`src/rtl/ldpc_sys_encoder_if.sv`:
```
// ldpc_sys_encoder_if: message-in / codeword-out stream bundle of the systematic LDPC encoder.
//   Message stream : msg_bit, msg_valid (to encoder), msg_ready (from encoder)
//   Codeword stream: cw_data[OUT_W], cw_valid, cw_last (from encoder), cw_ready (to encoder)
// Modports:
//   master : the environment side (produces message bits, consumes the codeword)
//   slave  : the encoder side
interface ldpc_sys_encoder_if #(
  parameter int unsigned OUT_W = 1
);
  logic             msg_bit;
  logic             msg_valid;
  logic             msg_ready;
  logic [OUT_W-1:0] cw_data;
  logic             cw_valid;
  logic             cw_ready;
  logic             cw_last;

  modport master (
    output msg_bit, msg_valid, cw_ready,
    input  msg_ready, cw_data, cw_valid, cw_last
  );

  modport slave (
    input  msg_bit, msg_valid, cw_ready,
    output msg_ready, cw_data, cw_valid, cw_last
  );
endinterface

```
`src/rtl/ldpc_sys_encoder.sv`:
```
// ldpc_sys_encoder: systematic LDPC encoder for H = [P^T | I_M].
// Accepts K message bits serially, accumulates the M = N-K parity bits as they
// arrive, then streams the N-bit codeword c = {u[0..K-1], p[0..M-1]}.
// Ports:
//   clk          clock
//   rst          synchronous active-high reset
//   bus          ldpc_sys_encoder_if.slave (msg_bit/msg_valid/msg_ready,
//                cw_data/cw_valid/cw_ready/cw_last)
//   busy         high whenever state != LOAD or the bit counter != 0
//   frame_count  completed frames, wraps at 16'hFFFF
// Build option:
//   OUTPUT_LLR_EN  when defined, cw_data is a signed LLR_WIDTH value
//                  (bit 0 -> +LLR_MAG, bit 1 -> -LLR_MAG); otherwise the hard bit.
module ldpc_sys_encoder #(
  parameter int unsigned             K         = 4,
  parameter int unsigned             N         = 8,
  parameter logic [K*(N-K)-1:0]      P_MATRIX  = 16'hEDB7,
  parameter int unsigned             LLR_WIDTH = 4,
  parameter int                      LLR_MAG   = 3
) (
  input  logic                 clk,
  input  logic                 rst,
  ldpc_sys_encoder_if.slave    bus,
  output logic                 busy,
  output logic [15:0]          frame_count
);

  localparam int unsigned M     = N - K;
  localparam int unsigned CNT_W = $clog2(N) + 1;
`ifdef OUTPUT_LLR_EN
  localparam int unsigned OUT_W = LLR_WIDTH;
  localparam logic [OUT_W-1:0] LLR_POS = OUT_W'(LLR_MAG);
  localparam logic [OUT_W-1:0] LLR_NEG = OUT_W'(-LLR_MAG);
`else
  localparam int unsigned OUT_W = 1;
`endif

  // Reject parameter sets that cannot form a valid code or LLR encoding
  if (K < 1 || N <= K || LLR_WIDTH < 2 || LLR_MAG < 1 ||
      LLR_MAG >= (1 << (LLR_WIDTH - 1))) begin : g_param_check
    $error("ldpc_sys_encoder: illegal parameter combination");
  end

  typedef enum logic [0:0] {
    LOAD = 1'b0,
    EMIT = 1'b1
  } state_t;

  state_t           state_q, state_d;
  logic [CNT_W-1:0] cnt_q, cnt_d;          // k in LOAD, codeword index in EMIT
  logic [K-1:0]     msg_q, msg_d;
  logic [M-1:0]     parity_q, parity_d;
  logic             msg_ready_q, msg_ready_d;
  logic             cw_valid_q, cw_valid_d;
  logic             cw_last_q, cw_last_d;
  logic [OUT_W-1:0] cw_data_q, cw_data_d;
  logic             busy_q, busy_d;
  logic [15:0]      frame_count_q, frame_count_d;

  logic [M-1:0]     p_row;                 // row k of P: parity bits touched by u[k]
  logic [N-1:0]     cw_vec;                // codeword as stored, bit i = c[i]
  logic [N-1:0]     cw_sh;

  // Map a codeword bit onto the output symbol format
  function automatic logic [OUT_W-1:0] to_sym(input logic b);
`ifdef OUTPUT_LLR_EN
    return b ? LLR_NEG : LLR_POS;
`else
    return b;
`endif
  endfunction

  // State and output registers
  always_ff @(posedge clk) begin
    if (rst) begin
      state_q       <= LOAD;
      cnt_q         <= '0;
      msg_q         <= '0;
      parity_q      <= '0;
      msg_ready_q   <= 1'b1;
      cw_valid_q    <= 1'b0;
      cw_last_q     <= 1'b0;
      cw_data_q     <= '0;
      busy_q        <= 1'b0;
      frame_count_q <= '0;
    end else begin
      state_q       <= state_d;
      cnt_q         <= cnt_d;
      msg_q         <= msg_d;
      parity_q      <= parity_d;
      msg_ready_q   <= msg_ready_d;
      cw_valid_q    <= cw_valid_d;
      cw_last_q     <= cw_last_d;
      cw_data_q     <= cw_data_d;
      busy_q        <= busy_d;
      frame_count_q <= frame_count_d;
    end
  end

  // Next-state and next-output logic
  always_comb begin
    state_d       = state_q;
    cnt_d         = cnt_q;
    msg_d         = msg_q;
    parity_d      = parity_q;
    msg_ready_d   = msg_ready_q;
    cw_valid_d    = cw_valid_q;
    cw_last_d     = cw_last_q;
    cw_data_d     = cw_data_q;
    frame_count_d = frame_count_q;
    cw_sh         = '0;
    p_row         = M'(P_MATRIX >> (cnt_q * M));
    cw_vec        = {parity_q, msg_q};

    case (state_q)
      LOAD: begin
        if (bus.msg_valid && msg_ready_q) begin
          msg_d    = (msg_q & ~(K'(1) << cnt_q)) | (K'(bus.msg_bit) << cnt_q);
          parity_d = parity_q ^ (p_row & {M{bus.msg_bit}});
          if (cnt_q == CNT_W'(K - 1)) begin
            // Last message bit: first codeword symbol (u[0]) goes out next cycle
            cnt_d       = '0;
            state_d     = EMIT;
            msg_ready_d = 1'b0;
            cw_valid_d  = 1'b1;
            cw_last_d   = 1'b0;
            cw_data_d   = to_sym(msg_d[0]);
          end else begin
            cnt_d = cnt_q + CNT_W'(1);
          end
        end
      end

      EMIT: begin
        if (cw_valid_q && bus.cw_ready) begin
          if (cnt_q == CNT_W'(N - 1)) begin
            state_d       = LOAD;
            cnt_d         = '0;
            parity_d      = '0;
            frame_count_d = frame_count_q + 16'd1;
            msg_ready_d   = 1'b1;
            cw_valid_d    = 1'b0;
            cw_last_d     = 1'b0;
            cw_data_d     = '0;
          end else begin
            cnt_d     = cnt_q + CNT_W'(1);
            cw_sh     = cw_vec >> cnt_d;
            cw_data_d = to_sym(cw_sh[0]);
            cw_last_d = (cnt_d == CNT_W'(N - 1));
          end
        end
      end

      default: begin
        state_d = LOAD;
      end
    endcase

    busy_d = (state_d != LOAD) || (cnt_d != '0);
  end

  assign bus.msg_ready = msg_ready_q;
  assign bus.cw_valid  = cw_valid_q;
  assign bus.cw_last   = cw_last_q;
  assign bus.cw_data   = cw_data_q;
  assign busy          = busy_q;
  assign frame_count   = frame_count_q;

endmodule

```
`src/flat_wrapper.sv`:
```
// flat-port wrapper written by rule: the top's interface ports become plain ports
module ldpc_sys_encoder_flat 
#(
  parameter int unsigned             K         = 4,
  parameter int unsigned             N         = 8,
  parameter logic [K*(N-K)-1:0]      P_MATRIX  = 16'hEDB7,
  parameter int unsigned             LLR_WIDTH = 4,
  parameter int                      LLR_MAG   = 3
)
  (clk, rst, busy, frame_count, bus_msg_bit, bus_msg_valid, bus_cw_ready, bus_msg_ready, bus_cw_data, bus_cw_valid, bus_cw_last);
  ldpc_sys_encoder_if #(.OUT_W((1))) bus_i ();
  input  logic clk;
  input  logic rst;
  output logic busy;
  output logic [15:0] frame_count;
  input wire logic [$bits(bus_i.msg_bit)-1:0] bus_msg_bit;
  input wire logic [$bits(bus_i.msg_valid)-1:0] bus_msg_valid;
  input wire logic [$bits(bus_i.cw_ready)-1:0] bus_cw_ready;
  output wire logic [$bits(bus_i.msg_ready)-1:0] bus_msg_ready;
  output wire logic [$bits(bus_i.cw_data)-1:0] bus_cw_data;
  output wire logic [$bits(bus_i.cw_valid)-1:0] bus_cw_valid;
  output wire logic [$bits(bus_i.cw_last)-1:0] bus_cw_last;
  assign bus_i.msg_bit = bus_msg_bit;
  assign bus_i.msg_valid = bus_msg_valid;
  assign bus_i.cw_ready = bus_cw_ready;
  assign bus_msg_ready = bus_i.msg_ready;
  assign bus_cw_data = bus_i.cw_data;
  assign bus_cw_valid = bus_i.cw_valid;
  assign bus_cw_last = bus_i.cw_last;
  ldpc_sys_encoder #(.K(K), .N(N), .P_MATRIX(P_MATRIX), .LLR_WIDTH(LLR_WIDTH), .LLR_MAG(LLR_MAG)) u_core (.clk(clk), .rst(rst), .bus(bus_i), .busy(busy), .frame_count(frame_count));
endmodule
```
`config.mk`:
```
export PLATFORM = ihp-sg13g2
export DESIGN_NAME = ldpc_sys_encoder_flat
export DESIGN_NICKNAME = d
export VERILOG_FILES = /design/src/rtl/ldpc_sys_encoder_if.sv /design/src/rtl/ldpc_sys_encoder.sv /design/src/flat_wrapper.sv
export SDC_FILE = /design/constraint.sdc
export NUM_CORES = 1
export LEC_CHECK = 0
export BUFFER_PORTS_ARGS = -buffer_cell sg13g2_buf_2
export CAP_MARGIN = 10
export CORE_MARGIN = 24
export CORE_UTILIZATION = 45
export CTS_CLUSTER_SIZE = 7
export DETAILED_ROUTE_END_ITERATION = 16
export HOLD_SLACK_MARGIN = 0.05
export PLACE_DENSITY = 0.76
export SKIP_LAST_GASP = 1
export SLEW_MARGIN = 20
export SYNTH_ARGS = -nofsm -noshare
export SYNTH_HDL_FRONTEND = slang
export SYNTH_SLANG_ARGS = --single-unit
```
`constraint.sdc`:
```
create_clock -name clk -period 1.25 [get_ports clk]
set_input_delay 0.0625 -clock clk [delete_from_list [all_inputs] [get_ports clk]]
set_output_delay 0.0625 -clock clk [all_outputs]
set_load 0.1 [all_outputs]
```
# Yosys cells after proc, flatten, opt, wreduce, memory -nomap -nowiden
# Cells that the tools add are included.
[totals] register_bits=34 in_bits=5 out_inout_bits=21 wordCells=70
[op_classes] n_reduce_logical=9 muxes=32 eq_ne=7 bitwise_logic=6 add_sub_neg=2 shifts=4
[op_table] op="2-to-1 mux 4 bit" count=7
[op_table] op="2-to-1 mux 1 bit" count=18
[op_table] op="adder 16 x 1 -> 16 bit, second input constant" count=1
[op_table] op="one-hot mux 4 bit (2 select lines)" count=2
[op_table] op="right shift 16 x 6 -> 4 bit, first input constant" count=1
[op_table] op="one-hot mux 1 bit (2 select lines)" count=5
[op_table] op="AND reduction 3 bit" count=3
[op_table] op="bitwise AND 4 bit" count=2
[op_table] op="equality test 4 x 3 -> 1 bit, second input constant" count=2
[op_table] op="right shift 8 x 4 -> 1 bit" count=1
[op_table] op="adder 4 x 1 -> 4 bit, second input constant" count=1
[op_table] op="equality test 4 x 2 -> 1 bit, second input constant" count=1
[op_table] op="inequality test 2 x 1 -> 1 bit, second input constant" count=2
[op_table] op="inequality test 2 bit, second input constant" count=2
[op_table] op="NOT 4 bit" count=1
[op_table] op="OR 4 bit" count=1
[op_table] op="AND reduction 4 bit" count=1
[op_table] op="nonzero test 4 bit" count=1
[op_table] op="<< shifter 1 x 4 -> 4 bit" count=1
[op_table] op="<< shifter 1 x 4 -> 4 bit, first input constant" count=1
[op_table] op="XOR 4 bit" count=1
[op_table] op="logical AND 1 bit" count=2
[op_table] op="AND reduction 2 bit" count=1
[op_table] op="logical OR 1 bit" count=1
[op_table] op="NOT 1 bit" count=1

# Longest topological paths before layout
# Gate-level depths: netlist of the first run.
[depth] word_depth=7 depth_mapped=7 mapped_depth_nobuf=5

# Worst setup path before layout of the first run
# Ideal clock, no wire load.
[synth_path] kind="reg2reg" from="reg u_core.cw_valid_q, in the netlist u_core.bus.cw_valid" to="reg u_core.frame_count_q[15], in the netlist u_core.frame_count[15]" path_stages_with_launch=7 required_time_ns=1.128 path_buffers=1 setup_time_ns=0.122 arrival_time_ns=1.416 synth_period_minus_slack_ns=1.538 slack_ns=-0.288 cell_sequence="dfrbpq_1 > nand3_1 > or3_1 > buf_4 > or3_1 > nor3_2 > mux2_1"
[synth_via] elab_chain_cells=2
[synth_rtl] element="from (decl)" line_no="ldpc_sys_encoder.sv:54" rtl="logic cw_valid_q, cw_valid_d;"
[synth_rtl] element="from (signal assigned)" line_no="ldpc_sys_encoder.sv:92" rtl="cw_valid_q <= cw_valid_d;"
[synth_rtl] element="logical AND 1 bit" line_no="ldpc_sys_encoder.sv:135" rtl="if (cw_valid_q && bus.cw_ready) begin"
[synth_rtl] element="AND reduction 3 bit (no source line)"
[synth_rtl] element="to (signal assigned)" line_no="ldpc_sys_encoder.sv:96" rtl="frame_count_q <= frame_count_d;"
[synth_rtl] element="to (decl)" line_no="ldpc_sys_encoder.sv:58" rtl="logic [15:0] frame_count_q, frame_count_d;"
# No other way between the ends.
# A chain may end at the register's enable or synchronous reset.

# Worst setup path after layout of the first run
[layout_path] from="reg u_core.state_q" to="reg u_core.frame_count_q[14], in the netlist u_core.frame_count[14]"
[layout_via] elab_chain_cells=1
[layout_rtl] element="from (decl)" line_no="ldpc_sys_encoder.sv:49" rtl="state_t state_q, state_d;"
[layout_rtl] element="from (signal assigned)" line_no="ldpc_sys_encoder.sv:87" rtl="state_q <= state_d;"
[layout_rtl] element="AND reduction 3 bit (no source line)"
# No other way between the ends.

==> impl_metrics.tcl, run 1 <==
set metrics [dict create \
    reg2reg_depth 6 \
    wl_metal3_um 2410 \
    wl_um 5770 \
    avgViaCountPerCell 5.24 \
    track_usage_pct 4.73 \
    fmax_mhz 847 \
    fin_util_pct 57.3 \
    wl_metal2_um 3240 \
    cts_tree "done" \
    setup_viol 0 \
    nets 290 \
    synth_cell_types 26 \
    rows 22 \
    clock_skew_ns 0.00636 \
    hold_violations 0 \
    synth_area_per_cell_um2 16.5 \
    wl_metal4_um 123 \
    hp-class "input pin to register" \
    drive_gt1_share_pct 16.9 \
    hold_depth 4 \
    die_y_um 134 \
    drcViolationCount 0 \
    antenna_found_initial 0 \
    start_util_pct 46.5 \
    worst_pin_slew_ns 0.244 \
    multi_input_area_um2 1540 \
    crit_type "register to register" \
    cts_max_level 3 \
    path_clk_slew_ns 0.04 \
    synth-main-ff-cell "dfrbpq_1" \
    dr.pass1.iters 4 \
    port-buffer-count 25 \
    grt_pass1_wl_um 9420 \
    cp.arrival_ns 1.28 \
    cts.sinks 34 \
    period_needed_ns 1.18 \
    slew_headroom_pct 90.3 \
    boundaryPins 26 \
    cp-start-kind "register" \
    required_ns 1.35 \
    syn2layout_area_growth_pct 23.2 \
    hp-start "bus_msg_valid" \
    die_area_um2 17900 \
    critPathMaxFanout 8 \
    drtIter0Drc 117 \
    synth_area_um2 3330 \
    synth_top_area_share_pct 50.1 \
    tapCellCount 0 \
    dp_slack_ns 0.0466 \
    grt_pass1_vias 1600 \
    synthTopCellsByArea "dfrbpq_1, nor2_1, xnor2_1" \
    fp.coreArea_um2 7150 \
    status "finished, final reports clean" \
    final-max-slew-violation-count 0 \
    die_w_um 134 \
    end_kind "register" \
    yosysWarnings 1 \
    grt_max_degree 9 \
    ys_top_cells_by_count "dfrbpq_1, nor2_1, nand2_1" \
    synth_most_common_cell "dfrbpq_1" \
    drv_fanout 0 \
    leakage_nw 200 \
    fin_ws_ns 0.0694 \
    regArea_um2 1680 \
    ff2ff_setup_slack_ns 0.07 \
    holdPathEnd "u_core.state_q" \
    rsz0062_at_grt "yes" \
    fin_hold_ws_ns 0.153 \
    clockBufferDepth 2 \
    gr-total-overflow 0 \
    final.setup.tns_ns 0 \
    syn-instance-count 201 \
    route.detailed.wl_per_inst_um 19.9 \
    peakVddDrop_mv 4.73 \
    fin_total_pwr_mw 2.23 \
    gp_congestion 0.489 \
    r2r-start "u_core.state_q" \
    timing.rr.end "u_core.frame_count[14]" \
    final.fill_count 428 \
    fin_crit_sh_pct 94.4 \
    cts_buffers 9 \
    power_density_nw_per_um2 544 \
    insertedDiodeCount 0 \
    ys_seq_area_share_pct 50.1 \
    ys_seq_elements 34 \
    routed-via-count 1520 \
    max_cap_violations 0 \
    clk_latency_ns 0.22 \
    synth_top_area_cell "dfrbpq_1" \
    dp_hpwl_um 4580 \
    drtAntennaViolNets 0 \
    cts_root_buf "buf_4" \
]
[report_power, final]
group	internal [mW]	total [mW]	switching [mW]
sequential	1.50	1.52	0.0117
clock	0.287	0.544	0.258
combinational	0.0656	0.167	0.101
[cells by family after synthesis]
kind of cell    synth area share, %
simple gates                   27.8
flops                          50.1
compound gates                 6.27
xor+xnor                       8.73
buf+inv                        3.66
mux                            3.27
other cells                   0.218
[cells in the final DEF (no fill, tap or decap), drive strengths merged, types with 8 or more instances in the layout]
cell type,instances
xnor2,12
nand2b,9
xor2,8
o21ai,9
a21oi,10
tiehi,34
dfrbpq,34
nor2,30
nand2,13
buf,57
inv,12
nand3,11
[layer usage]
layer | global-route usage (%) | part of all wire [%] | up-vias
Metal1 | - | - | 845
Metal2 | 12.6 | 56 | 650
Metal3 | 7.00 | 42 | 25
Metal4 | 0 | 2.1 | 0
Metal5 | 0 | 0 | -
[worst max-delay path: stages, from the launching register on]
cell and delay (ns):
dfrbpq_2 0.21, nand3_1 0.15, or3_1 0.20, buf_2 0.13, nor4_1 0.21, xnor2_1 0.13, nor2_1 0.04
[per-stage QoR]
step	cell area (um^2)	instances
after floorplan	3580	234
after global placement	3870	270
after detailed placement	3870	270
after CTS	4070	288
after global routing	4100	290
final	4100	290
[final cells by class]
class,instances,area share [%]
flip-flops and latches,34,41.1
multi-input cells,151,37.6
repair buffers,49,10.3
tie cells,34,6.02
clock buffers,10,3.37
clock inverters,6,0.797
inverters,6,0.797
[worst max-delay path by stage]
| stage | from | endpoint | slack (ns) |
|---|---|---|---|
| after floorplan | u_core.bus.cw_valid | u_core.frame_count[15] | -0.08 |
| after detailed placement | u_core.cnt_q[0] | u_core.bus.cw_data | 0.05 |
| after CTS | u_core.cnt_q[0] | u_core.bus.cw_data | 0.03 |
| after global routing | u_core.cnt_q[1] | u_core.bus.cw_data | -0.04 |
| after global placement | u_core.state_q | u_core.frame_count[12] | 0.1 |
| final | u_core.state_q | u_core.frame_count[14] | 0.07 |
[state kept, by name, summed over array words and instances (netlist names)]
signal	count
u_core.frame_count	16
u_core.cnt_q	4
u_core.msg_q	4
u_core.parity_q	4
u_core.bus.cw_data	1
u_core.bus.cw_last	1
u_core.bus.cw_valid	1
u_core.bus.msg_ready	1
u_core.busy	1
u_core.state_q	1
[timing repair]
action	4_1_cts	5_1_grt
endpoints found under the hold margin	5	0
setup endpoints to repair	0	13
setup buffers	0	2
hold buffers	2	0
resized for setup	0	4
Note: power is estimated with default switching activity, not from simulation.
==> run 2: changes to the inputs <==
--- a/config.mk
+++ b/config.mk
@@ -7,12 +7,14 @@
 export LEC_CHECK = 0
 export BUFFER_PORTS_ARGS = -buffer_cell sg13g2_buf_2
 export CAP_MARGIN = 10
+export CELL_PAD_IN_SITES_DETAIL_PLACEMENT = 1
+export CELL_PAD_IN_SITES_GLOBAL_PLACEMENT = 1
 export CORE_MARGIN = 24
-export CORE_UTILIZATION = 45
+export CORE_UTILIZATION = 41
 export CTS_CLUSTER_SIZE = 7
 export DETAILED_ROUTE_END_ITERATION = 16
 export HOLD_SLACK_MARGIN = 0.05
-export PLACE_DENSITY = 0.76
+export PLACE_DENSITY = 0.84
 export SKIP_LAST_GASP = 1
 export SLEW_MARGIN = 20
 export SYNTH_ARGS = -nofsm -noshare
==> impl_metrics.tcl, run 2 (same netlist as run 1, synthesis figures left out) <==
set metrics [dict create \
    status "finished, final reports clean" \
    dr.pass1.iters 4 \
    hold_depth 3 \
    die_area_um2 19100 \
    die_w_um 138 \
    cts_root_buf "buf_4" \
    die_y_um 138 \
    grt_pass1_vias 1684 \
    largest_register_ff_count 16 \
    drcViolationCount 0 \
    cts_hold_buf 0 \
    layout_commonest_cell "tiehi" \
    setup_viol 0 \
    clock_skew_ns 0.00248 \
    cts.sinks 34 \
    cp-start-kind "register" \
    boundaryPins 26 \
    cp.arrival_ns 1.28 \
    end_kind "register" \
    timing.rr.end "u_core.frame_count[13]" \
    track_usage_pct 4.91 \
    path_clk_slew_ns 0.04 \
    peakVddDrop_mv 3.97 \
    cts_max_level 3 \
    clockBufferDepth 2 \
    leakage_nw 218 \
    placed_area_um2 3870 \
    period_needed_ns 1.17 \
    reg2reg_depth 6 \
    fin_crit_sh_pct 93.7 \
    max_cap_violations 0 \
    drtAntennaViolNets 0 \
    hp-class "input pin to register" \
    drv_fanout 0 \
    cts_tree "done" \
    nets 289 \
    grt_max_degree 9 \
    slew_headroom_pct 88.6 \
    fmax_mhz 854 \
    cts_buffers 9 \
    drive_gt1_share_pct 16.7 \
    fin_area_um2 4070 \
    grt_pass1_wl_um 10500 \
    clk_latency_ns 0.23 \
    mostFrequentLayoutCells "tiehi, nor2_1, buf_2" \
    wl_um 6640 \
    r2r-start "u_core.bus.cw_valid" \
    critPathMaxFanout 8 \
    antenna_found_initial 0 \
    power_density_nw_per_um2 548 \
    holdPathEnd "u_core.msg_q[3]" \
    insertedDiodeCount 0 \
    gp_congestion 0.495 \
    hold_violations 0 \
    fp.coreArea_um2 7800 \
    hp-start "bus_msg_bit" \
    drtIter0Drc 104 \
    start_util_pct 42.6 \
    fin_ws_ns 0.0792 \
    port-buffer-count 25 \
    rows 23 \
    worst_pin_slew_ns 0.285 \
    tapCellCount 0 \
    ff2ff_setup_slack_ns 0.08 \
    syn2layout_area_growth_pct 22.4 \
    dp_slack_ns 0.0670 \
    avgViaCountPerCell 5.36 \
    gr-total-overflow 0 \
    dp_hpwl_um 5100 \
    routed-via-count 1545 \
    fin_total_pwr_mw 2.23 \
    required_ns 1.36 \
    final-max-slew-violation-count 0 \
    route.detailed.wl_per_inst_um 23.1 \
    crit_type "register to register" \
    crit_start "u_core.bus.cw_valid" \
]
run 2: worst max-delay path by stage:
stage	endpoint	slack [ns]	cells after the start
CTS	u_core.frame_count[12]	0.06	6
global route	u_core.bus.cw_last	-0.02	6
finish	u_core.frame_count[13]	0.08	6
floorplan	u_core.frame_count[15]	-0.08	6
global placement	u_core.frame_count[13]	0.12	6
detailed placement	u_core.frame_count[12]	0.07	6
run 2: worst max-delay path, cell delays in order (launching register included):
cell and delay (ns):
dfrbpq_2 0.19, nand3_1 0.16, or3_1 0.19, buf_2 0.13
nor4_1 0.19, xnor2_1 0.13, nor2_1 0.04
run 2: power breakdown:
group | total (mW) | internal, mW | switching (mW)
Clock | 0.547 | 0.278 | 0.269
Combinational | 0.169 | 0.0642 | 0.105
Sequential | 1.51 | 1.50 | 0.0110
run 2: per-layer routing:
metal | global-route usage, % | vias to the layer above | wire length, um
Metal5 | 0 | - | 0
Metal4 | 0 | 0 | 65
Metal3 | 7.14 | 10 | 2710
Metal2 | 13.2 | 690 | 3870
Metal1 | - | 845 | -
run 2: cell type report:
| type | count | area, um^2 |
|---|---|---|
| clock buffers | 9 | 131 |
| clock inverters | 6 | 32.7 |
| fillers | 554 | 3730 |
| inverters | 6 | 32.7 |
| multi-input cells | 151 | 1550 |
| flip-flops and latches | 34 | 1680 |
| tie cells | 34 | 247 |
| repair buffers | 48 | 397 |
run 2: repair_timing:
item,in CTS,in global routing
gates resized for setup,0,2
setup buffers,0,3
setup endpoints to repair,0,4
endpoints found under the hold margin,0,0
run 2: stage by stage:
stage	TNS [ns]	utilization (%)	hold slack [ns]	std cells
after floorplan	-0.111	-	0.168	234
after global placement	0	49.5	0.283	270
after detailed placement	0	49.5	0.283	270
after CTS	0	51.6	0.0868	285
after global routing	-0.0182	52.2	0.0818	288
final	0	52.2	0.0977	288
==> run 3: changes to the inputs <==
--- a/config.mk
+++ b/config.mk
@@ -10,11 +10,11 @@
 export CELL_PAD_IN_SITES_DETAIL_PLACEMENT = 1
 export CELL_PAD_IN_SITES_GLOBAL_PLACEMENT = 1
 export CORE_MARGIN = 24
-export CORE_UTILIZATION = 41
+export CORE_UTILIZATION = 31
 export CTS_CLUSTER_SIZE = 7
 export DETAILED_ROUTE_END_ITERATION = 16
 export HOLD_SLACK_MARGIN = 0.05
-export PLACE_DENSITY = 0.84
+export PLACE_DENSITY = 0.68
 export SKIP_LAST_GASP = 1
 export SLEW_MARGIN = 20
 export SYNTH_ARGS = -nofsm -noshare
==> impl_metrics.tcl, run 3 (same netlist as run 1, synthesis figures left out) <==
set metrics [dict create \
    die_w_um 152 \
    timing.rr.end "u_core.frame_count[13]" \
    drcViolationCount 0 \
    crit_type "register to register" \
    route.detailed.wl_per_inst_um 22.4 \
    fmax_mhz 851 \
    insertedDiodeCount 0 \
    cts_max_level 3 \
    final-max-slew-violation-count 0 \
    grt_pass1_vias 1624 \
    fp.coreArea_um2 10100 \
    cts_buffers 9 \
    clock_skew_ns 0.00648 \
    regArea_um2 1680 \
    setup_viol 0 \
    gp_congestion 0.460 \
    grt_pass1_wl_um 10300 \
    grt_max_degree 9 \
    end_kind "register" \
    wl_um 6500 \
    r2r-start "u_core.state_q" \
    worst_pin_slew_ns 0.224 \
    nets 290 \
    die_y_um 152 \
    clockBufferDepth 2 \
    drtIter0Drc 95 \
    fin_crit_sh_pct 94.0 \
    ff2ff_setup_slack_ns 0.07 \
    final.setup.tns_ns 0 \
    clk_latency_ns 0.23 \
    die_area_um2 23000 \
    path_cells "nand3_1 > or3_1 > buf_2 > nor4_1 > xnor2_1 > nor2_1" \
    reg2reg_depth 6 \
    placed_area_um2 3890 \
    power_density_nw_per_um2 547 \
    period_needed_ns 1.18 \
    hp-start "rst" \
    dp_hpwl_um 5160 \
    mostFrequentLayoutCells "tiehi, nor2_1, buf_2" \
    hp-class "input pin to register" \
    cp-start-kind "register" \
    critPathMaxFanout 8 \
    track_usage_pct 3.98 \
    crit_path_max_incr_delay_ns 0.21 \
    cts_root_buf "buf_4" \
    slew_headroom_pct 91.1 \
    cts.sinks 34 \
    crit_path_top_delay_cell "dfrbpq_2" \
    required_ns 1.36 \
    rows 26 \
    largest_register_ff_count 16 \
    multi_input_area_um2 1550 \
    holdPathEnd "u_core.frame_count[15]" \
    fin_total_pwr_mw 2.24 \
    drive_gt1_share_pct 16.6 \
    max_cap_violations 0 \
    drv_fanout 0 \
    tapCellCount 0 \
    peakVddDrop_mv 5.27 \
    cp.arrival_ns 1.28 \
    status "finished, final reports clean" \
    boundaryPins 26 \
    fin_hold_ws_ns 0.110 \
    postCtsSetupRepairBufs 0 \
    syn2layout_area_growth_pct 23.1 \
    leakage_nw 364 \
    avgViaCountPerCell 5.30 \
    path_delay_family "simple AND/OR/NAND/NOR gates" \
    start_util_pct 32.8 \
    layout_commonest_cell "tiehi" \
    antenna_found_initial 0 \
    cp.buffers_inverters 1 \
    dr.pass1.iters 4 \
    gr-total-overflow 0 \
    cts_tree "done" \
    fin_util_pct 40.4 \
    routed-via-count 1538 \
    port-buffer-count 25 \
    rsz0062_at_grt "yes" \
    path_clk_slew_ns 0.04 \
    fin_area_um2 4100 \
    final.fill_count 748 \
    hold_depth 3 \
    hold_violations 0 \
    drtAntennaViolNets 0 \
]
## run 3: changes by cell type in the layout (fill, tap and decap cells not counted)
cell	change
buf_1	+2
dfrbpq_2	+1
dlygate4sd3_1	+1
buf_2	-1
dfrbpq_1	-1
## run 3: power breakdown
group	total, mW	switching [mW]	internal [mW]
clock network	0.557	0.270	0.287
registers	1.52	0.0130	1.50
logic	0.166	0.102	0.0649
total	2.24	0.384	1.86
## run 3: layout make-up
cell class,instances,share of cell area [%]
flip-flops and latches,34,41.1
inverters,6,0.798
clock inverters,6,0.798
clock buffers,10,3.37
tie cells,34,6.03
multi-input cells,151,37.8
repair buffers,49,10.1
## run 3: worst register-to-register path, stage delays in order (launching register included)
cell and delay [ns]:
dfrbpq_2 0.21, nand3_1 0.14, or3_1 0.20, buf_2 0.13, nor4_1 0.20, xnor2_1 0.13
nor2_1 0.04
## run 3: metal layers
metal	track usage (%)	routed length, um
Metal5	0	0
Metal4	0	18
Metal3	6.19	2880
Metal2	10.2	3610
## run 3: stage by stage
step	cells	worst slack [ns]
detailed placement	273	0.0768
finish	290	0.0749
global placement	273	0.124
global route	290	-0.0352
floorplan	234	-0.0758
CTS	290	0.0680
## run 3: what timing repair did
action,4_1_cts,5_1_grt
hold buffers,1,0
endpoints found under the hold margin,1,0
gates resized for setup,0,3
setup endpoints to repair,0,5
## run 3: worst max-delay path by stage
| stage | start | depth (start not counted) | endpoint |
|---|---|---|---|
| after detailed placement | u_core.state_q | 6 | u_core.frame_count[8] |
| after floorplan | u_core.bus.cw_valid | 6 | u_core.frame_count[15] |
| after global routing | u_core.state_q | 6 | u_core.frame_count[14] |
| after CTS | u_core.state_q | 6 | u_core.frame_count[8] |
| final | u_core.state_q | 6 | u_core.frame_count[13] |
| after global placement | u_core.state_q | 6 | u_core.frame_count[8] |
